`config.mk`:
```
export PLATFORM = asap7
export DESIGN_NAME = axi_id_slot_alloc_flat
export DESIGN_NICKNAME = d
export VERILOG_FILES = /design/src/rtl/axi_id_slot_alloc_if.sv /design/src/rtl/axi_id_slot_alloc.sv /design/src/flat_wrapper.sv
export SDC_FILE = /design/constraint.sdc
export NUM_CORES = 1
export LEC_CHECK = 0
export BUFFER_PORTS_ARGS = -buffer_cell BUFx2_ASAP7_75t_R
export CAP_MARGIN = 25
export CORE_UTILIZATION = 30
export CORNER = BC
export CTS_BUF_LIST = BUFx4_ASAP7_75t_R BUFx8_ASAP7_75t_R BUFx16f_ASAP7_75t_R
export DETAILED_ROUTE_END_ITERATION = 16
export PLACE_DENSITY = 0.43
export SYNTH_ARGS = -nofsm -noshare
export SYNTH_HDL_FRONTEND = slang
export SYNTH_SLANG_ARGS = --single-unit
```
`constraint.sdc`:
```
# times in ps, capacitances in fF
create_clock -name clk_i -period 1016 [get_ports clk_i]
set_input_delay 50.8 -clock clk_i [delete_from_list [all_inputs] [get_ports clk_i]]
set_output_delay 50.8 -clock clk_i [all_outputs]
set_load 5 [all_outputs]
```
`src/rtl/axi_id_slot_alloc_if.sv`:
```
// Request/response bundle for the AXI ID slot allocator.
// Optional statistics outputs are present when AXI_ID_ALLOC_STATS_EN is defined.
interface axi_id_slot_alloc_if #(
  parameter int ID_IN_WIDTH = 6,
  parameter int ID_SLOT     = 16
);
  localparam int SLOT_W = (ID_SLOT > 1) ? $clog2(ID_SLOT) : 1;

  logic                   alloc_valid_i;
  logic [ID_IN_WIDTH-1:0] alloc_id_i;
  logic                   alloc_ready_o;
  logic [SLOT_W-1:0]      alloc_slot_o;
  logic                   free_valid_i;
  logic [SLOT_W-1:0]      free_slot_i;
  logic [ID_IN_WIDTH-1:0] free_id_o;
  logic                   free_err_o;
  logic [SLOT_W:0]        busy_cnt_o;
  logic                   full_o;
  logic                   drain_req_i;
  logic                   drain_done_o;

`ifdef AXI_ID_ALLOC_STATS_EN
  logic [31:0]            stall_cnt_o;
  logic [31:0]            hit_cnt_o;

  modport master (
    output alloc_valid_i, alloc_id_i, free_valid_i, free_slot_i, drain_req_i,
    input  alloc_ready_o, alloc_slot_o, free_id_o, free_err_o, busy_cnt_o,
           full_o, drain_done_o, stall_cnt_o, hit_cnt_o
  );

  modport slave (
    input  alloc_valid_i, alloc_id_i, free_valid_i, free_slot_i, drain_req_i,
    output alloc_ready_o, alloc_slot_o, free_id_o, free_err_o, busy_cnt_o,
           full_o, drain_done_o, stall_cnt_o, hit_cnt_o
  );
`else
  modport master (
    output alloc_valid_i, alloc_id_i, free_valid_i, free_slot_i, drain_req_i,
    input  alloc_ready_o, alloc_slot_o, free_id_o, free_err_o, busy_cnt_o,
           full_o, drain_done_o
  );

  modport slave (
    input  alloc_valid_i, alloc_id_i, free_valid_i, free_slot_i, drain_req_i,
    output alloc_ready_o, alloc_slot_o, free_id_o, free_err_o, busy_cnt_o,
           full_o, drain_done_o
  );
`endif
endinterface

```
`src/rtl/axi_id_slot_alloc.sv`:
```
// AXI ID remap slot allocator: maps wide incoming IDs onto ID_SLOT outgoing
// slots, counts outstanding transactions per slot, releases slots on final
// responses and returns the original ID for the response path.
// A drain FSM (RUN/DRAIN/DONE) can block new allocations until the table empties.
// Optional statistics counters: define AXI_ID_ALLOC_STATS_EN.
module axi_id_slot_alloc #(
  parameter int ID_IN_WIDTH = 6,
  parameter int ID_SLOT     = 16,
  parameter int CNT_WIDTH   = 4
) (
  input  logic               clk_i,
  input  logic               rst_i,
  axi_id_slot_alloc_if.slave bus
);

  localparam int SLOT_W = (ID_SLOT > 1) ? $clog2(ID_SLOT) : 1;
  localparam int BUSY_W = SLOT_W + 1;
  localparam logic [CNT_WIDTH-1:0] CNT_MAX = '1;

  typedef enum logic [1:0] {
    ST_RUN   = 2'd0,
    ST_DRAIN = 2'd1,
    ST_DONE  = 2'd2
  } state_e;

  state_e state_q, state_d;

  // Per-slot table: original ID and outstanding transaction count.
  logic [ID_IN_WIDTH-1:0] id_q  [ID_SLOT];
  logic [CNT_WIDTH-1:0]   cnt_q [ID_SLOT];

  logic [ID_SLOT-1:0]     in_use;
  logic                   hit;
  logic [SLOT_W-1:0]      hit_slot;
  logic [CNT_WIDTH-1:0]   hit_cnt_val;
  logic                   free_found;
  logic [SLOT_W-1:0]      empty_slot;
  logic [BUSY_W-1:0]      busy_cnt;

  logic                   alloc_ready;
  logic [SLOT_W-1:0]      alloc_slot;
  logic                   accept;

  logic [ID_IN_WIDTH-1:0] free_id;
  logic                   free_cnt_nz;
  logic                   free_ok;
  logic                   free_err_d;
  logic                   free_err_q;

  logic [ID_SLOT-1:0]     acc_vec;
  logic [ID_SLOT-1:0]     fr_vec;

  // Saturating 32-bit increment for the statistics counters.
  function automatic logic [31:0] sat_inc32(input logic [31:0] v);
    return (v == 32'hFFFF_FFFF) ? v : v + 32'd1;
  endfunction

  // Counter step helpers; callers guarantee no wrap (ready gates increment,
  // free_ok gates decrement).
  function automatic logic [CNT_WIDTH-1:0] cnt_inc(input logic [CNT_WIDTH-1:0] v);
    return v + CNT_WIDTH'(1);
  endfunction

  function automatic logic [CNT_WIDTH-1:0] cnt_dec(input logic [CNT_WIDTH-1:0] v);
    return v - CNT_WIDTH'(1);
  endfunction

  // Lookup on registered state: ID hit, lowest free slot and busy population.
  // The loop runs from the top down so the lowest matching index wins.
  always_comb begin
    in_use      = '0;
    hit         = 1'b0;
    hit_slot    = '0;
    hit_cnt_val = '0;
    free_found  = 1'b0;
    empty_slot  = '0;
    busy_cnt    = '0;
    for (int i = ID_SLOT - 1; i >= 0; i--) begin
      in_use[i] = (cnt_q[i] != '0);
      if (in_use[i] && (id_q[i] == bus.alloc_id_i)) begin
        hit         = 1'b1;
        hit_slot    = SLOT_W'(i);
        hit_cnt_val = cnt_q[i];
      end
      if (!in_use[i]) begin
        free_found = 1'b1;
        empty_slot = SLOT_W'(i);
      end
      busy_cnt = busy_cnt + BUSY_W'(in_use[i]);
    end
  end

  // Slot choice and ready. An in-flight ID never moves to another slot, so a
  // saturated hit stalls rather than spilling over; non-RUN states block all.
  always_comb begin
    alloc_slot  = '0;
    alloc_ready = 1'b0;
    if (hit) begin
      alloc_slot  = hit_slot;
      alloc_ready = (hit_cnt_val != CNT_MAX);
    end else if (free_found) begin
      alloc_slot  = empty_slot;
      alloc_ready = 1'b1;
    end
    if (state_q != ST_RUN) begin
      alloc_ready = 1'b0;
    end
  end

  assign accept = bus.alloc_valid_i & alloc_ready;

  // Free-side lookup; an index outside the table matches nothing and so
  // behaves like a free to an empty slot.
  always_comb begin
    free_id     = '0;
    free_cnt_nz = 1'b0;
    for (int i = 0; i < ID_SLOT; i++) begin
      if (bus.free_slot_i == SLOT_W'(i)) begin
        free_id     = id_q[i];
        free_cnt_nz = (cnt_q[i] != '0);
      end
    end
  end

  assign free_ok    = bus.free_valid_i & free_cnt_nz;
  assign free_err_d = bus.free_valid_i & ~free_cnt_nz;

  // Per-slot accept/free strobes feeding the table update.
  always_comb begin
    acc_vec = '0;
    fr_vec  = '0;
    for (int i = 0; i < ID_SLOT; i++) begin
      acc_vec[i] = accept  && (alloc_slot       == SLOT_W'(i));
      fr_vec[i]  = free_ok && (bus.free_slot_i  == SLOT_W'(i));
    end
  end

  // Table update. Accept and free on the same slot cancel out; a miss
  // claims the slot with count 1, a hit bumps the count, a free decrements it.
  always_ff @(posedge clk_i or posedge rst_i) begin
    if (rst_i) begin
      for (int i = 0; i < ID_SLOT; i++) begin
        id_q[i]  <= '0;
        cnt_q[i] <= '0;
      end
    end else begin
      for (int i = 0; i < ID_SLOT; i++) begin
        if (acc_vec[i] && !fr_vec[i]) begin
          if (hit) begin
            cnt_q[i] <= cnt_inc(cnt_q[i]);
          end else begin
            id_q[i]  <= bus.alloc_id_i;
            cnt_q[i] <= CNT_WIDTH'(1);
          end
        end else if (fr_vec[i] && !acc_vec[i]) begin
          cnt_q[i] <= cnt_dec(cnt_q[i]);
        end
      end
    end
  end

  // Registered single-cycle error pulse for frees to empty/invalid slots.
  always_ff @(posedge clk_i or posedge rst_i) begin
    if (rst_i) begin
      free_err_q <= 1'b0;
    end else begin
      free_err_q <= free_err_d;
    end
  end

  // Drain FSM state register.
  always_ff @(posedge clk_i or posedge rst_i) begin
    if (rst_i) begin
      state_q <= ST_RUN;
    end else begin
      state_q <= state_d;
    end
  end

  // Drain FSM next state: RUN -> DRAIN on request, DRAIN -> DONE once empty,
  // back to RUN whenever the request drops.
  always_comb begin
    state_d = state_q;
    case (state_q)
      ST_RUN: begin
        if (bus.drain_req_i) begin
          state_d = ST_DRAIN;
        end
      end
      ST_DRAIN: begin
        if (!bus.drain_req_i) begin
          state_d = ST_RUN;
        end else if (busy_cnt == '0) begin
          state_d = ST_DONE;
        end
      end
      ST_DONE: begin
        if (!bus.drain_req_i) begin
          state_d = ST_RUN;
        end
      end
      default: state_d = ST_RUN;
    endcase
  end

  assign bus.alloc_ready_o = alloc_ready;
  assign bus.alloc_slot_o  = alloc_slot;
  assign bus.free_id_o     = free_id;
  assign bus.free_err_o    = free_err_q;
  assign bus.busy_cnt_o    = busy_cnt;
  assign bus.full_o        = &in_use;
  assign bus.drain_done_o  = (state_q == ST_DONE);

`ifdef AXI_ID_ALLOC_STATS_EN
  logic [31:0] stall_cnt_q;
  logic [31:0] hit_cnt_q;

  // Statistics: stalled request cycles and accepted hits, both saturating.
  always_ff @(posedge clk_i or posedge rst_i) begin
    if (rst_i) begin
      stall_cnt_q <= '0;
      hit_cnt_q   <= '0;
    end else begin
      if (bus.alloc_valid_i && !alloc_ready) begin
        stall_cnt_q <= sat_inc32(stall_cnt_q);
      end
      if (accept && hit) begin
        hit_cnt_q <= sat_inc32(hit_cnt_q);
      end
    end
  end

  assign bus.stall_cnt_o = stall_cnt_q;
  assign bus.hit_cnt_o   = hit_cnt_q;
`endif

endmodule

```
`src/flat_wrapper.sv`:
```
// flat-port wrapper written by rule: the top's interface ports become plain ports
module axi_id_slot_alloc_flat 
#(
  parameter int ID_IN_WIDTH = 6,
  parameter int ID_SLOT     = 16,
  parameter int CNT_WIDTH   = 4
)
  (clk_i, rst_i, bus_alloc_valid_i, bus_alloc_id_i, bus_free_valid_i, bus_free_slot_i, bus_drain_req_i, bus_alloc_ready_o, bus_alloc_slot_o, bus_free_id_o, bus_free_err_o, bus_busy_cnt_o, bus_full_o, bus_drain_done_o);
  axi_id_slot_alloc_if #(.ID_IN_WIDTH(ID_IN_WIDTH), .ID_SLOT(ID_SLOT)) bus_i ();
  input  logic clk_i;
  input  logic rst_i;
  input wire logic [$bits(bus_i.alloc_valid_i)-1:0] bus_alloc_valid_i;
  input wire logic [$bits(bus_i.alloc_id_i)-1:0] bus_alloc_id_i;
  input wire logic [$bits(bus_i.free_valid_i)-1:0] bus_free_valid_i;
  input wire logic [$bits(bus_i.free_slot_i)-1:0] bus_free_slot_i;
  input wire logic [$bits(bus_i.drain_req_i)-1:0] bus_drain_req_i;
  output wire logic [$bits(bus_i.alloc_ready_o)-1:0] bus_alloc_ready_o;
  output wire logic [$bits(bus_i.alloc_slot_o)-1:0] bus_alloc_slot_o;
  output wire logic [$bits(bus_i.free_id_o)-1:0] bus_free_id_o;
  output wire logic [$bits(bus_i.free_err_o)-1:0] bus_free_err_o;
  output wire logic [$bits(bus_i.busy_cnt_o)-1:0] bus_busy_cnt_o;
  output wire logic [$bits(bus_i.full_o)-1:0] bus_full_o;
  output wire logic [$bits(bus_i.drain_done_o)-1:0] bus_drain_done_o;
  assign bus_i.alloc_valid_i = bus_alloc_valid_i;
  assign bus_i.alloc_id_i = bus_alloc_id_i;
  assign bus_i.free_valid_i = bus_free_valid_i;
  assign bus_i.free_slot_i = bus_free_slot_i;
  assign bus_i.drain_req_i = bus_drain_req_i;
  assign bus_alloc_ready_o = bus_i.alloc_ready_o;
  assign bus_alloc_slot_o = bus_i.alloc_slot_o;
  assign bus_free_id_o = bus_i.free_id_o;
  assign bus_free_err_o = bus_i.free_err_o;
  assign bus_busy_cnt_o = bus_i.busy_cnt_o;
  assign bus_full_o = bus_i.full_o;
  assign bus_drain_done_o = bus_i.drain_done_o;
  axi_id_slot_alloc #(.ID_IN_WIDTH(ID_IN_WIDTH), .ID_SLOT(ID_SLOT), .CNT_WIDTH(CNT_WIDTH)) u_core (.clk_i(clk_i), .rst_i(rst_i), .bus(bus_i));
endmodule
```
`asap7_excerpts/config.mk`:
```
# Some lines of asap7/config.mk
# A value set with ?= is a default, which the design's own settings replace.
export DONT_USE_CELLS          = *x1p*_ASAP7* *xp*_ASAP7*
export DONT_USE_CELLS          += SDF* ICG*
export PLACE_DENSITY ?= 0.60
export MIN_ROUTING_LAYER       ?= M2
export MIN_CLK_ROUTING_LAYER   ?= M4
export MAX_ROUTING_LAYER       ?= M7
```
`asap7_excerpts/tech.lef`:
```
# Some lines of asap7/lef/asap7_tech_1x_201209.lef
LAYER M1
  TYPE ROUTING ;
  DIRECTION VERTICAL ;
  PITCH 0.036 ;
  WIDTH 0.018 ;
END M1
LAYER M2
  TYPE ROUTING ;
  DIRECTION HORIZONTAL ;
  WIDTH 0.018 ;
  PITCH 0.045 0.036 ;
END M2
LAYER M3
  TYPE ROUTING ;
  DIRECTION VERTICAL ;
  PITCH 0.036 ;
  WIDTH 0.018 ;
END M3
LAYER M4
  TYPE ROUTING ;
  DIRECTION HORIZONTAL ;
  PITCH 0.048 ;
  WIDTH 0.024 ;
END M4
LAYER M5
  TYPE ROUTING ;
  DIRECTION VERTICAL ;
  PITCH 0.048 ;
  WIDTH 0.024 ;
END M5
LAYER M6
  TYPE ROUTING ;
  DIRECTION HORIZONTAL ;
  PITCH 0.064 ;
  WIDTH 0.032 ;
END M6
LAYER M7
  TYPE ROUTING ;
  DIRECTION VERTICAL ;
  PITCH 0.064 ;
  WIDTH 0.032 ;
  TYPE ROUTING ;
  DIRECTION VERTICAL ;
END M7
# Some lines of asap7/lef/asap7sc7p5t_28_R_1x_220121a.lef
SITE asap7sc7p5t
  CLASS CORE ;
  SIZE 0.054 BY 0.270 ;
END asap7sc7p5t
```
`asap7_excerpts/setRC.tcl`:
```
# Some lines of asap7/setRC.tcl
# Resistance in kohm and capacitance in fF, per um of wire. Final timing uses extracted values instead.
set_layer_rc -layer M2 -resistance 4.62311E-02 -capacitance 1.84542E-01
set_layer_rc -layer M3 -resistance 3.63251E-02 -capacitance 1.53955E-01
set_layer_rc -layer M4 -resistance 2.03083E-02 -capacitance 1.89434E-01
set_layer_rc -layer M5 -resistance 1.93005E-02 -capacitance 1.71593E-01
set_layer_rc -layer M6 -resistance 1.18619E-02 -capacitance 1.76146E-01
set_layer_rc -layer M7 -resistance 1.25311E-02 -capacitance 1.47030E-01
set_wire_rc -signal -resistance 3.23151E-02 -capacitance 1.73323E-01
set_wire_rc -clock -resistance 5.13971E-02 -capacitance 1.44549E-01
```
`asap7_excerpts/cells.lib`:
```
/* Parts of the Liberty data used for synthesis and timing (excerpt, values as in the source).
   Cells: for some kinds of gate, the type with the most total area after synthesis of run 1. It
   also covers part of the worst setup path after synthesis of run 1. Some of that path's arcs have
   their delay table, in full. Where several tables fit an arc's edges, the slowest sets its delay;
   tables that set no delay on this path are left out. Further tables are examples, with their first
   few index points only. Units and nominal conditions, the same in each file, are given once.
   Everything else is left out. */
/* asap7/lib/NLDM/asap7sc7p5t_OA_RVT_FF_nldm_211120.lib.gz */
library (asap7sc7p5t_OA_RVT_FF_nldm_211120) {
  delay_model : table_lookup;
  capacitive_load_unit (1,ff);
  leakage_power_unit : "1pW";
  time_unit : "1ps";
  voltage_unit : "1V";
  nom_temperature : 0;
  nom_voltage : 0.77;
  operating_conditions (PVT_0P77V_0C) {
    process : 1;
    temperature : 0;
    voltage : 0.77;
  }
  power_lut_template (power_template_7x7_x1) {
    variable_1 : input_transition_time;
    variable_2 : total_output_net_capacitance;
  }
  cell (OA21x2_ASAP7_75t_R) {
    area : 0.10206;
    leakage_power () {
      value : 118.393;
    }
    pin (Y) {
      direction : output;
      function : "(A1 * B) + (A2 * B)";
      internal_power () {
        related_pin : "B";
        when : "(!A1 * A2)";
        rise_power (power_template_7x7_x1) {
          index_1 ("5, 10, 20");
          index_2 ("1.44, 2.88");
          values ( \
            "0.2211, 0.231332", \
            "0.215092, 0.224645", \
            "0.210249, 0.217085" \
          );
        }
      }
    }
    pin (A1) {
      direction : input;
      capacitance : 0.618357;
    }
    pin (A2) {
      direction : input;
      capacitance : 0.64849;
    }
    pin (B) {
      direction : input;
      capacitance : 0.636321;
    }
  }
}
/* asap7/lib/NLDM/asap7sc7p5t_SIMPLE_RVT_FF_nldm_211120.lib.gz */
library (asap7sc7p5t_SIMPLE_RVT_FF_nldm_250407) {
  lu_table_template (delay_template_7x7) {
    variable_1 : input_net_transition;
    variable_2 : total_output_net_capacitance;
  }
  cell (FAx1_ASAP7_75t_R) {
    area : 0.20412;
    pin (CON) {
      direction : output;
      function : "(!A * !B) + (!A * !CI) + (!B * !CI)";
    }
    pin (SN) {
      direction : output;
      function : "(A * B * !CI) + (A * !B * CI) + (!A * B * CI) + (!A * !B * !CI)";
      timing () {
        related_pin : "CI";
        timing_sense : positive_unate;
        timing_type : combinational;
        when : "(!A * B)";
        cell_fall (delay_template_7x7) {
          index_1 ("5, 10, 20, 40, 80, 160, 320");
          index_2 ("0.72, 1.44, 2.88, 5.76, 11.52, 23.04, 46.08");
          values ( \
            "26.2513, 35.3848, 53.402, 89.0951, 160.297, 302.656, 587.313", \
            "27.638, 36.8233, 54.9027, 90.6886, 161.961, 304.28, 588.675", \
            "30.5261, 39.8049, 57.9584, 93.8075, 165.103, 307.413, 591.867", \
            "35.7476, 45.6047, 64.1416, 100.149, 171.524, 313.858, 598.42", \
            "43.4081, 54.8763, 75.4232, 112.767, 184.471, 326.955, 611.678", \
            "54.2142, 67.8727, 92.079, 134.595, 209.984, 353.174, 637.708", \
            "69.7499, 86.1384, 115.123, 165.58, 252.409, 404.132, 690.442" \
          );
        }
      }
      timing () {
        related_pin : "CI";
        timing_sense : non_unate;
        timing_type : combinational;
        cell_fall (delay_template_7x7) {
          index_1 ("5, 10, 20, 40, 80, 160, 320");
          index_2 ("0.72, 1.44, 2.88, 5.76, 11.52, 23.04, 46.08");
          values ( \
            "26.2513, 35.3848, 53.402, 89.0951, 160.297, 302.656, 587.313", \
            "27.638, 36.8233, 54.9027, 90.6886, 161.961, 304.28, 588.675", \
            "30.5261, 39.8049, 57.9584, 93.8075, 165.103, 307.413, 591.867", \
            "35.7476, 45.6047, 64.1416, 100.149, 171.524, 313.858, 598.42", \
            "43.4081, 54.8763, 75.4232, 112.767, 184.471, 326.955, 611.678", \
            "54.2142, 67.8727, 92.079, 134.595, 209.984, 353.174, 637.708", \
            "69.7499, 86.1384, 115.123, 165.58, 252.409, 404.132, 690.442" \
          );
        }
      }
    }
    pin (A) {
      direction : input;
      capacitance : 2.04328;
    }
    pin (B) {
      direction : input;
      capacitance : 2.24198;
    }
    pin (CI) {
      direction : input;
      capacitance : 1.65129;
    }
  }
  cell (NAND2x1_ASAP7_75t_R) {
    area : 0.08748;
    cell_leakage_power : 73.0228;
    leakage_power () {
      value : 73.0228;
    }
    pin (Y) {
      direction : output;
      function : "(!A) + (!B)";
    }
    pin (A) {
      direction : input;
      capacitance : 1.07898;
    }
    pin (B) {
      direction : input;
      capacitance : 1.08055;
    }
  }
  cell (OR4x1_ASAP7_75t_R) {
    area : 0.10206;
    pin (Y) {
      direction : output;
      function : "(A) + (B) + (C) + (D)";
      timing () {
        related_pin : "D";
        timing_sense : positive_unate;
        timing_type : combinational;
        cell_fall (delay_template_7x7) {
          index_1 ("5, 10, 20, 40, 80, 160, 320");
          index_2 ("0.72, 1.44, 2.88, 5.76, 11.52, 23.04, 46.08");
          values ( \
            "25.4774, 28.3551, 33.0621, 40.9857, 55.1036, 82.0395, 135.341", \
            "26.2724, 29.148, 33.85, 41.7729, 55.8902, 82.8226, 136.125", \
            "27.7786, 30.6621, 35.3639, 43.2724, 57.4055, 84.3501, 137.654", \
            "30.1552, 33.0999, 37.8695, 45.8455, 59.9948, 86.9274, 140.229", \
            "33.5614, 36.5843, 41.473, 49.6212, 63.9987, 91.0379, 144.367", \
            "39.403, 42.5948, 47.7187, 56.1561, 70.6351, 97.8213, 151.307", \
            "50.4451, 53.9127, 59.4377, 68.282, 83.3181, 110.779, 164.325" \
          );
        }
      }
    }
    pin (A) {
      direction : input;
      capacitance : 0.65693;
    }
    pin (B) {
      direction : input;
      capacitance : 0.613645;
    }
    pin (C) {
      direction : input;
      capacitance : 0.612334;
    }
    pin (D) {
      direction : input;
      capacitance : 0.630443;
    }
  }
  cell (XNOR2x2_ASAP7_75t_R) {
    area : 0.16038;
    pin (Y) {
      direction : output;
      function : "(A * B) + (!A * !B)";
      timing () {
        related_pin : "A";
        timing_sense : negative_unate;
        timing_type : combinational;
        when : "!B";
        cell_fall (delay_template_7x7) {
          index_1 ("5, 10, 20, 40, 80, 160, 320");
          index_2 ("1.44, 2.88, 5.76, 11.52, 23.04, 46.08, 92.16");
          values ( \
            "24.3923, 26.9705, 31.2209, 38.5951, 52.3085, 79.1739, 132.686", \
            "25.8455, 28.4222, 32.6686, 40.0431, 53.757, 80.6334, 134.165", \
            "28.2334, 30.7988, 35.0457, 42.4132, 56.1296, 83.0013, 136.508", \
            "31.4746, 34.0404, 38.2794, 45.6578, 59.3704, 86.2208, 139.728", \
            "35.9253, 38.4857, 42.7374, 50.1081, 63.826, 90.6592, 144.152", \
            "41.8263, 44.3964, 48.6466, 56.0365, 69.7574, 96.5921, 150.071", \
            "49.7777, 52.2602, 56.5202, 63.9578, 77.6851, 104.574, 158.075" \
          );
        }
      }
    }
    pin (A) {
      direction : input;
      capacitance : 1.08224;
    }
    pin (B) {
      direction : input;
      capacitance : 1.01434;
    }
  }
}
/* asap7/lib/NLDM/asap7sc7p5t_SEQ_RVT_FF_nldm_220123.lib */
library (asap7sc7p5t_SEQ_RVT_FF_nldm_220123) {
  power_lut_template (passive_power_template_7x1) {
    variable_1 : input_transition_time;
  }
  cell (DFFASRHQNx1_ASAP7_75t_R) {
    area : 0.37908;
    leakage_power () {
      value : 190.671;
    }
    pin (QN) {
      direction : output;
      function : "IQN";
    }
    pin (CLK) {
      direction : input;
      capacitance : 0.503152;
      internal_power () {
        when : "(!D * !RESETN * !SETN * !QN)";
        rise_power (passive_power_template_7x1) {
          index_1 ("5, 10");
          values ( \
            "0.3345, 0.32966" \
          );
        }
      }
    }
    pin (D) {
      direction : input;
      capacitance : 0.623429;
    }
    pin (RESETN) {
      direction : input;
      capacitance : 0.802909;
    }
    pin (SETN) {
      direction : input;
      capacitance : 1.16446;
    }
    ff (IQN,IQNN) {
      clear : "!SETN";
      clocked_on : "CLK";
      next_state : "!D";
      preset : "!RESETN";
    }
  }
}
```
Use of the excerpt's cells after synthesis of run 1
{ "synth_cell_usage": {"columns": ["cell_type", "count", "area_um2"], "rows": [
  ["DFFASRHQNx1", 163, 61.790],
  ["OA21x2", 138, 14.084],
  ["NAND2x1", 160, 13.997],
  ["XNOR2x2", 65, 10.425],
  ["OR4x1", 36, 3.674],
  ["FAx1", 11, 2.245],
  ["types not in the excerpt (44)", 947, 97.496],
  ["total", 1520, 203.712]
]} }

Slew, load and delay along the worst setup path after synthesis of run 1
Ideal clock, no wire load.
{ "synth_path_start": {"kind": "register -> register", "launch_clock_arrival_ps": 0.0} }
{ "synth_arcs": {"columns": ["cell_type", "pins", "edge_in_out", "input_transition_ps", "fanout", "load_fF", "arc_delay_ps", "t_out_ps"], "rows": [
  ["DFFASRHQNx1", "CLK -> QN", "rise -> rise", 0.0, 7, 4.88, 51.5, 51.5],
  ["AND4x1", "B -> Y", "rise -> rise", 38.8, 6, 6.31, 44.1, 95.6],
  ["XNOR2x2", "A -> Y", "rise -> fall", 43.0, 1, 1.65, 32.2, 127.7],
  ["FAx1", "CI -> SN", "fall -> fall", 9.8, 1, 2.24, 46.8, 174.6],
  ["FAx1", "B -> CON", "fall -> rise", 38.6, 1, 0.68, 23.9, 198.4],
  ["FAx1", "CON -> SN", "rise -> fall", 30.2, 1, 0.68, 12.3, 210.7],
  ["INVx1", "A -> Y", "fall -> rise", 22.8, 1, 1.65, 12.8, 223.5],
  ["FAx1", "CI -> SN", "rise -> fall", 15.7, 1, 0.68, 28.8, 252.3],
  ["INVx1", "A -> Y", "fall -> rise", 20.3, 1, 2.24, 14.1, 266.4],
  ["FAx1", "B -> CON", "rise -> fall", 18.1, 1, 2.04, 21.5, 287.9],
  ["FAx1", "CON -> SN", "fall -> rise", 31.5, 1, 0.68, 14.8, 302.7],
  ["INVx1", "A -> Y", "rise -> fall", 26.8, 1, 2.24, 13.7, 316.5],
  ["FAx1", "B -> CON", "fall -> rise", 17.0, 1, 1.65, 23.4, 339.8],
  ["FAx1", "CI -> SN", "rise -> fall", 35.8, 2, 5.63, 97.2, 437.0],
  ["OR4x1", "D -> Y", "fall -> fall", 83.0, 1, 0.65, 33.5, 470.5],
  ["OR3x1", "C -> Y", "fall -> fall", 10.5, 2, 1.20, 22.4, 493.0],
  ["OR2x2", "B -> Y", "fall -> fall", 11.8, 1, 0.68, 17.0, 509.9],
  ["INVx1", "A -> Y", "fall -> rise", 6.2, 1, 0.65, 5.3, 515.2],
  ["OA21x2", "A2 -> Y", "rise -> rise", 6.2, 1, 0.62, 14.1, 529.3]
]} }
{ "synth_path_end": {"arrival_ps": 529.3, "t_required_ps": 1001.3, "slack_ps": 472.0} }

==> results of run 1 <==
[layout by cell type (no fill, tap or decap), types with 31 or more instances in the layout]
cell type	netlist	final
TIEHIx1	1	163
XNOR2x2	65	65
AO21x1	55	55
AND3x1	61	61
AND4x1	59	59
DFFASRHQNx1	163	163
NAND2x1	160	160
INVx1	104	103
AOI21x1	31	31
OR4x1	36	36
OR2x2	42	42
OR3x1	78	78
XOR2x2	70	70
AND2x2	48	48
OAI21x1	34	34
NOR2x1	51	51
BUFx2	61	34
OA21x2	138	138
[cell type report]
| cell class | instances | area (um2) | share of cell area |
|---|---|---|---|
| tap | 241 | 7.03 | 0.0321 |
| tie | 163 | 7.13 | 0.0325 |
| sequential | 163 | 61.8 | 0.282 |
| multi-input combinational | 1144 | 128 | 0.583 |
| clock inverter | 13 | 2.23 | 0.0102 |
| inverter | 105 | 4.64 | 0.0211 |
| clock buffer | 18 | 5.48 | 0.0250 |
| timing repair buffer | 38 | 3.12 | 0.0142 |
[routing by layer]
metal | global-route usage | vias up
M7 | 0 | -
M6 | 0 | 0
M5 | 0.0164 | 0
M4 | 0.0187 | 54
M3 | 0.154 | 690
M2 | 0.231 | 8946
M1 | - | 5443
[flip-flops by register name, indices dropped and copies added (netlist names)]
signal                 cells
u_core.bus.free_err_o      1
u_core.id_q               96
u_core.state_q             2
u_core.cnt_q              64
[how the worst max path moves through the flow]
stage | end | slack, ps | depth (start not counted)
2_1_floorplan | u_core.state_q[1]$_DFFE_PP0P_ | 472 | 16
3_3_place_gp | u_core.id_q[94]$_DFFE_PP0P_ | 406 | 13
3_5_place_dp | u_core.id_q[94]$_DFFE_PP0P_ | 404 | 13
4_1_cts | bus_busy_cnt_o[1] | 418 | 12
5_1_grt | bus_busy_cnt_o[1] | 402 | 12
6_report | bus_busy_cnt_o[1] | 424 | 12
[power breakdown]
part           leakage [nW]  total, mW  internal (mW)  switching, mW
logic                   111      0.598          0.300          0.298
clock network          6.63      0.291          0.166          0.125
registers              20.7      0.468          0.343          0.125
total                   138       1.36          0.809          0.548
[kinds of logic (layout without fill, tap and decap cells)]
kind of cell             after synthesis  count (layout)  share of synthesized area
flip-flops                           163             163                      0.303
other                                  1             163                   0.000215
buffers and inverters                212             174                     0.0691
AND/OR/NAND/NOR                      601             601                      0.282
adder cells (fa/ha/maj)               11              11                     0.0110
XOR/XNOR                             136             136                      0.107
AO/OA/AOI/OAI                        396             396                      0.227
==> flow_summary.json, run 1 <==
{
  "status": "finished, final reports clean",
  "yosysTopAreaCell": "DFFASRHQNx1",
  "gp_congestion": 0.576,
  "synth_area_leaders": "DFFASRHQNx1 (30%), OA21x2 (6.9%), NAND2x1 (6.9%)",
  "fmax_mhz": 1690,
  "hold_ws_ps": 4.94,
  "final_cells": 1885,
  "dp_cells": 1852,
  "endpoint_kind": "output pin",
  "maxCapViolCount": 0,
  "reg2reg_slack_ps": 429,
  "wl_per_cell_um": 3.01,
  "leakagePower_nw": 138,
  "crit_path_frequent_cell": "FAx1",
  "diodes": 0,
  "cts_max_level": 4,
  "crit_family": "adder cells",
  "grt_pass1_wl_mm": 8.19,
  "drt_iter0_markers": 371,
  "wl_m3_mm": 2.57,
  "grt_usage": 0.0855,
  "post_cts.repair.setup_buffers": 0,
  "dp_slack_ps": 404,
  "fin_area_um2": 219,
  "die_w_um": 28.1,
  "cpMaxStageDelayCell": "DFFASRHQNx1",
  "critPathMaxStageDelay_ps": 67,
  "drc": 0,
  "path_max_fanout": 10,
  "place_hpwl_mm": 4.16,
  "grt_max_degree": 108,
  "holdBufCountCts": 1,
  "postSynth.asyncResetShare": 1.00,
  "worstHoldPathType": "input port to async pin",
  "ant_nets": 0,
  "fin_util": 0.325,
  "globalRouteOverflowTotal": 0,
  "clk_path_buf_depth": 2,
  "start_util": 0.302,
  "peakVddDrop_mv": 2.02,
  "die_h_um": 28.1,
  "pin_count": 34,
  "layout-drive-gt1-share": 0.309,
  "cts_root_buf": "BUFx8",
  "top_layer_used": "M5",
  "cts_tree": "done",
  "ys_seq_area_frac": 0.303,
  "worst_skew_pair.late_latency_ps": 65,
  "hold_viol": 0,
  "worstPathArrival_ps": 541,
  "cts_num_sinks": 163,
  "num_vias": 15100,
  "syn_area_um2": 204,
  "worst-r2r-cell-count": 12,
  "timing.rr.start": "u_core.cnt_q[61]$_DFFE_PP0P_",
  "startpoint_type": "register",
  "required_ps": 965,
  "core_um2": 675,
  "die_area_um2": 787,
  "drtPass1Iterations": 4,
  "yosysWarnings": 1,
  "synthDominantCellAreaShare": 0.303,
  "synth_area_per_cell_um2": 0.134,
  "maxSlewHeadroom": 0.380,
  "synth.top_cells.by_count": "DFFASRHQNx1 (163), NAND2x1 (160), OA21x2 (138)",
  "rows": 96,
  "fin_nets": 1658,
  "fin_worst_skew_ps": 7.56,
  "port-buffer-count": 33,
  "grt_pass1_vias": 12800,
  "timing_worst_setup_path_type": "register to output pin",
  "fin_tns_setup_ps": 0,
  "rsz0062_at_grt": "false",
  "routedLengthm2_mm": 2.68,
  "synth.most_common_cell": "DFFASRHQNx1",
  "clkSlewWorstSetupHoldPaths_ps": 12,
  "cts-resized-gates": 0,
  "drv_slew": 0,
  "p_total_mw": 1.36,
  "routed_via_density": 8.03,
  "synthToLayoutAreaGrowth_pct": 7.62,
  "ys_ff_latch": 163,
  "min_period_over_period": 0.583,
  "fillers": 3247,
  "synthDistinctLibCells": 50,
  "setup_viol": 0,
  "synth_ff_type": "DFFASRHQNx1",
  "worstPathCellList": "AND4x1 > XNOR2x2 > FAx1 > FAx1 > INVx1 > FAx1 > INVx1 > FAx1 > INVx1 > FAx1 > FAx1 > BUFx2",
  "cp_num_buf_inv": 4,
  "crit_start": "u_core.cnt_q[4]$_DFFE_PP0P_",
  "totalWireLength_mm": 5.68,
  "route.m4.wl_um": 338,
  "syn_inst": 1520,
  "timing.final.ws_setup_ps": 424,
  "power.density_nw_per_um2": 6190,
  "min_period_ps": 592,
  "r2r_end": "u_core.id_q[20]$_DFFE_PP0P_",
  "worstMarginPinSlew_ps": 198,
  "cts_buffers": 17,
  "dpl_cell_area_um2": 211
}
Note: power is estimated with default switching activity, not from simulation.
==> run 2: changes to the inputs <==
Clock period 1016 ps to 590 ps, I/O delays scaled along.
==> flow_summary.json, run 2 (synthesis gave the netlist of run 1 again) <==
{
  "diodes": 0,
  "synthToLayoutAreaGrowth_pct": 9.51,
  "wl_m3_mm": 2.65,
  "wl_per_cell_um": 2.99,
  "drt_iter0_markers": 438,
  "fmax_mhz": 1810,
  "crit_path_frequent_cell": "FAx1",
  "dp_cells": 1879,
  "path_max_fanout": 7,
  "core_um2": 675,
  "cts_buffers": 17,
  "critPathMaxStageDelay_ps": 58,
  "grt_pass1_vias": 13100,
  "leakagePower_nw": 141,
  "cpMaxStageDelayCell": "DFFASRHQNx1",
  "p_total_mw": 2.36,
  "cts-resized-gates": 0,
  "worstHoldPathType": "input port to async pin",
  "drc": 0,
  "totalWireLength_mm": 5.75,
  "worstPathArrival_ps": 522,
  "cp_num_buf_inv": 4,
  "routedLengthm2_mm": 2.60,
  "min_period_ps": 552,
  "start_util": 0.302,
  "status": "finished, final reports clean",
  "fin_area_um2": 223,
  "maxCapViolCount": 0,
  "routed_via_density": 8.05,
  "layout-drive-gt1-share": 0.324,
  "globalRouteOverflowTotal": 0,
  "setup_viol": 0,
  "grt_pass1_wl_mm": 8.39,
  "startpoint_type": "register",
  "ant_nets": 0,
  "final_cells": 1921,
  "pin_count": 34,
  "rows": 96,
  "drv_slew": 0,
  "endpoint_kind": "output pin",
  "power.density_nw_per_um2": 10600,
  "clkSlewWorstSetupHoldPaths_ps": 12,
  "regMostFlops": "u_core.id_q",
  "hold_ws_ps": 3.41,
  "grt_max_degree": 101,
  "largest_reg_flops": 96,
  "die_h_um": 28.1,
  "die_area_um2": 787,
  "final_cell_mix": "DFFASRHQNx1 (163), TIEHIx1 (163), NAND2x1 (160)",
  "crit_family": "adder cells",
  "fin_tns_setup_ps": 0,
  "maxSlewHeadroom": 0.306,
  "grt_usage": 0.0873,
  "cts_num_sinks": 163,
  "drtPass1Iterations": 4,
  "die_w_um": 28.1,
  "rsz0062_at_grt": "false",
  "gp_congestion": 0.580,
  "place_hpwl_mm": 4.29,
  "hold_viol": 0,
  "timing_worst_setup_path_type": "register to output pin",
  "worstMarginPinSlew_ps": 222,
  "dpl_cell_area_um2": 214,
  "route.m4.wl_um": 409,
  "num_vias": 15500,
  "peakVddDrop_mv": 3.74,
  "cts_max_level": 4,
  "clk_path_buf_depth": 2,
  "min_period_over_period": 0.935,
  "worst_skew_pair.late_latency_ps": 68,
  "fin_worst_skew_ps": 10.5,
  "required_ps": 561,
  "worstPathCellList": "AND4x1 > XNOR2x2 > FAx1 > FAx1 > INVx1 > FAx1 > INVx1 > FAx1 > INVx1 > FAx1 > FAx1 > XOR2x2 > BUFx2",
  "top_regs": "u_core.id_q x96, u_core.cnt_q x64, u_core.state_q x2",
  "cts_tree": "done",
  "fin_nets": 1694,
  "cts_root_buf": "BUFx8",
  "port-buffer-count": 33
}
## run 2: cell types whose count changed in the layout (fill, tap and decap cells not counted), moves of 2 or more
| cell | delta |
|---|---|
| BUFx2 | +10 |
| BUFx3 | +23 |
| BUFx6f | +4 |
| CKINVDCx8 | +2 |
| INVx5 | -3 |
## run 2: per-layer routing
layer  GRT usage  vias up  part of all wire
M2         0.228     9152              0.45
M5        0.0153        0             0.015
M4        0.0235       73             0.071
M3         0.161      717              0.46
M1             -     5514                 -
M6             0        0                 0
M7             0        -                 0
## run 2: where the power goes
part           internal (mW)  switching [mW]
registers              0.590           0.191
logic                  0.534           0.537
clock network          0.283           0.228
## run 2: final timing paths
kind	startpoint	end	slack [ps]	cells after the start
max	u_core.cnt_q[5]$_DFFE_PP0P_	bus_busy_cnt_o[2]	38	13
min reg2reg	u_core.cnt_q[55]$_DFFE_PP0P_	u_core.cnt_q[55]$_DFFE_PP0P_	41	1
min in group clk_i	bus_alloc_id_i[1]	u_core.id_q[43]$_DFFE_PP0P_	5	3
max reg2reg	u_core.cnt_q[60]$_DFFE_PP0P_	u_core.id_q[93]$_DFFE_PP0P_	41	13
min	rst_i	u_core.cnt_q[47]$_DFFE_PP0P_	3	5
max in group asynchronous	rst_i	u_core.cnt_q[6]$_DFFE_PP0P_	478	6
## run 2: area by class of cell
cell class	instances	area, um2
clock buffers	17	5.31
clock inverters	14	3.25
fillers	3293	452
inverters	105	4.64
multi-input cells	1144	128
flip-flops and latches	163	61.8
well taps	241	7.03
tie cells	163	7.13
repair buffers	74	6.12
## run 2: what timing repair did
item,CTS,global route
endpoints found under the hold margin,33,0
setup buffers,0,0
hold buffers,11,0
## run 2: stage by stage
stage                util  worst slack, ps
detailed placement  0.317             51.8
floorplan               -             46.0
finish              0.331             38.1
global route        0.331             11.9
global placement    0.317             54.7
CTS                 0.331             29.6
## run 2: worst min-delay path, delay by kind of cell
| kind | cells | cell delay, ps |
|---|---|---|
| buffers and inverters | 5 | 56 |
==> run 3: changes to the inputs <==
Settings changed: ABC_AREA set to 1, PLACE_DENSITY 0.43 to 0.42.
==> flow_summary.json, run 3 <==
{
  "ant_nets": 0,
  "crit_family": "adder cells",
  "worstPathArrival_ps": 534,
  "yosysTopAreaCell": "DFFASRHQNx1",
  "layout_commonest_cell": "NAND2x1",
  "intPower_mw": 2.09,
  "min_period_ps": 563,
  "num_vias": 16500,
  "synth_ff_type": "DFFASRHQNx1",
  "clkSlewWorstSetupHoldPaths_ps": 12,
  "cpMaxStageDelayCell": "DFFASRHQNx1",
  "cts_tree": "done",
  "crit_path_frequent_cell": "FAx1",
  "grt_usage": 0.0851,
  "worstHoldPathType": "input port to register",
  "die_area_um2": 920,
  "syn_area_um2": 241,
  "timing.final.ws_setup_ps": 27.0,
  "cts_root_buf": "BUFx8",
  "clock_power_share": 0.111,
  "fillers": 3874,
  "peakVddDrop_mv": 9.53,
  "status": "finished, final reports clean",
  "min_period_over_period": 0.954,
  "endpoint_kind": "output pin",
  "cp.depth": 16,
  "gp_congestion": 0.568,
  "p_total_mw": 4.46,
  "swShare": 0.530,
  "drt_iter0_markers": 315,
  "hold_viol": 0,
  "rows": 104,
  "die_h_um": 30.3,
  "worstMarginPinSlew_ps": 185,
  "routed_via_density": 6.92,
  "largest_reg_flops": 96,
  "synthToLayoutAreaGrowth_pct": 8.42,
  "pin_count": 34,
  "wl_per_cell_um": 2.69,
  "worst-r2r-cell-count": 20,
  "seq_power_share": 0.184,
  "cts_num_sinks": 163,
  "diodes": 0,
  "core_um2": 795,
  "final_cell_mix": "NAND2x1 (358), INVx1 (274), NOR2x1 (165)",
  "grt_pass1_wl_mm": 9.39,
  "totalWireLength_mm": 6.43,
  "regArea_um2": 61.8,
  "regMostFlops": "u_core.id_q",
  "timing_worst_setup_path_type": "register to output pin",
  "grt_pass1_vias": 14700,
  "place_hpwl_mm": 5.12,
  "drc": 0,
  "drv_slew": 0,
  "cts_buffers": 17,
  "synth.most_common_cell": "NAND2x1",
  "synth.top_cells.by_count": "NAND2x1 (359), INVx1 (275), NOR2x1 (165)",
  "dp_slack_ps": 38.3,
  "top_regs": "u_core.id_q x96, u_core.cnt_q x64, u_core.state_q x2",
  "ys_seq_area_frac": 0.257,
  "fin_worst_skew_ps": 9.16,
  "clk_path_buf_depth": 2,
  "combPwrFrac": 0.705,
  "fmax_mhz": 1780,
  "die_w_um": 30.3,
  "yosysWarnings": 1,
  "synthDistinctLibCells": 51,
  "globalRouteOverflowTotal": 0,
  "drtPass1Iterations": 4,
  "ys_ff_latch": 163,
  "setup_viol": 0,
  "cts_max_level": 4,
  "multi_input_area_um2": 159,
  "layout-drive-gt1-share": 0.236,
  "power.density_nw_per_um2": 17100,
  "syn_inst": 1921,
  "cp_num_buf_inv": 5,
  "grt_max_degree": 75,
  "startpoint_type": "register",
  "synth_area_per_cell_um2": 0.125,
  "fin_tns_setup_ps": 0,
  "hold_path_depth": 4,
  "path_max_fanout": 5,
  "port-buffer-count": 33,
  "worstPathCellList": "NAND2x1 > INVx1 > NAND2x2 > XOR2x2 > FAx1 > FAx1 > INVx1 > FAx1 > INVx1 > FAx1 > INVx1 > FAx1 > FAx1 > AND2x2 > OA21x2 > BUFx2",
  "leakagePower_nw": 158,
  "postSynth.asyncResetShare": 1.00,
  "worst_skew_pair.late_latency_ps": 66,
  "maxSlewHeadroom": 0.422,
  "start_util": 0.303,
  "maxCapViolCount": 0,
  "synth_area_leaders": "DFFASRHQNx1 (26%), NAND2x1 (13%), XOR2x2 (7.9%)",
  "p_switching_mw": 2.36,
  "rsz0062_at_grt": "false",
  "required_ps": 561,
  "fin_nets": 2139,
  "synthDominantCellAreaShare": 0.257,
  "critPathMaxStageDelay_ps": 54
}
-- run 3: cell count changes in the layout (fill, tap and decap cells not counted), sizes merged, moves of 34 or more --
cell / previous run / this run
AND2: 50 / 98
AND4: 63 / 9
INV: 111 / 313
NAND2: 163 / 410
NAND3: 3 / 75
NOR2: 51 / 195
OA21: 138 / 33
OAI21: 34 / 158
OR2: 42 / 1
OR3: 82 / 7
OR4: 36 / 2
XNOR2: 66 / 32
XOR2: 70 / 124
-- run 3: final cells by class --
type	count	share of cell area
Multi-Input combinational cell	1406	0.609
Timing Repair Buffer	61	0.0198
Clock buffer	20	0.0221
Inverter	301	0.0525
Clock inverter	12	0.00368
Sequential cell	163	0.237
Tap cell	261	0.0291
Tie cell	163	0.0273
-- run 3: logic make-up (layout without fill, tap and decap cells) --
group / count (synthesis) / in the layout / synth area share
simple gates: 869 / 869 / 0.372
compound gates: 370 / 370 / 0.174
buf+inv: 351 / 394 / 0.0833
flops: 163 / 163 / 0.257
xor+xnor: 156 / 156 / 0.104
fa+ha+maj: 11 / 11 / 0.00932
other cells: 1 / 163 / 0.000182
-- run 3: power by group through the flow --
stage / Sequential [mW] / Clock (mW) / Combinational [mW]
after detailed placement: 0.836 / 0 / 3.17
after global routing: 0.833 / 0.521 / 3.30
after global placement: 0.837 / 0 / 3.17
final: 0.819 / 0.495 / 3.14
after floorplan: 0.799 / 0 / 2.73
after CTS: 0.830 / 0.509 / 3.18
-- run 3: metrics by stage --
step	instances	hold slack, ps	util	area [um2]
final	2387	1.81	0.329	261
after global routing	2387	1.34	0.329	261
after CTS	2385	0.222	0.328	261
after detailed placement	2342	43.0	0.319	253
after global placement	2342	42.5	0.319	253
after floorplan	2083	28.8	-	248
-- run 3: final timing paths --
check                                             from                      endpoint  slack [ps]
min reg2reg                u_core.id_q[44]$_DFFE_PP0P_   u_core.id_q[44]$_DFFE_PP0P_          53
max in group asynchronous                        rst_i  u_core.cnt_q[61]$_DFFE_PP0P_         463
min                                  bus_alloc_id_i[2]   u_core.id_q[80]$_DFFE_PP0P_           2
min in group asynchronous                        rst_i   u_core.id_q[10]$_DFFE_PP0P_           7
max                        u_core.cnt_q[0]$_DFFE_PP0P_             bus_busy_cnt_o[3]          27
max reg2reg                u_core.cnt_q[4]$_DFFE_PP0P_   u_core.id_q[15]$_DFFE_PP0P_          49
-- run 3: per-layer routing --
metal  routed length (um)  share of wire  up-vias  GRT usage
M7                      0              0        -          0
M6                      0              0        0          0
M5                     71          0.011        0     0.0137
M4                    291          0.045       51     0.0155
M3                   3130           0.49      547      0.169
M2                   2930           0.46     9674      0.215
M1                      -              -     6249          -
-- run 3: worst register-to-register path: cells and delay by family (launching register included) --
family	cells	stage delay (ps)
buffers and inverters	3	61
and+or+nand+nor	13	332
DFF	1	57
AOI/OAI and AO/OA	4	85
-- run 3: timing repair --
item	CTS	global route
setup endpoints to repair	0	1
hold endpoints to repair	51	0
setup buffers	0	2
hold buffers	11	0
resized for setup	0	1
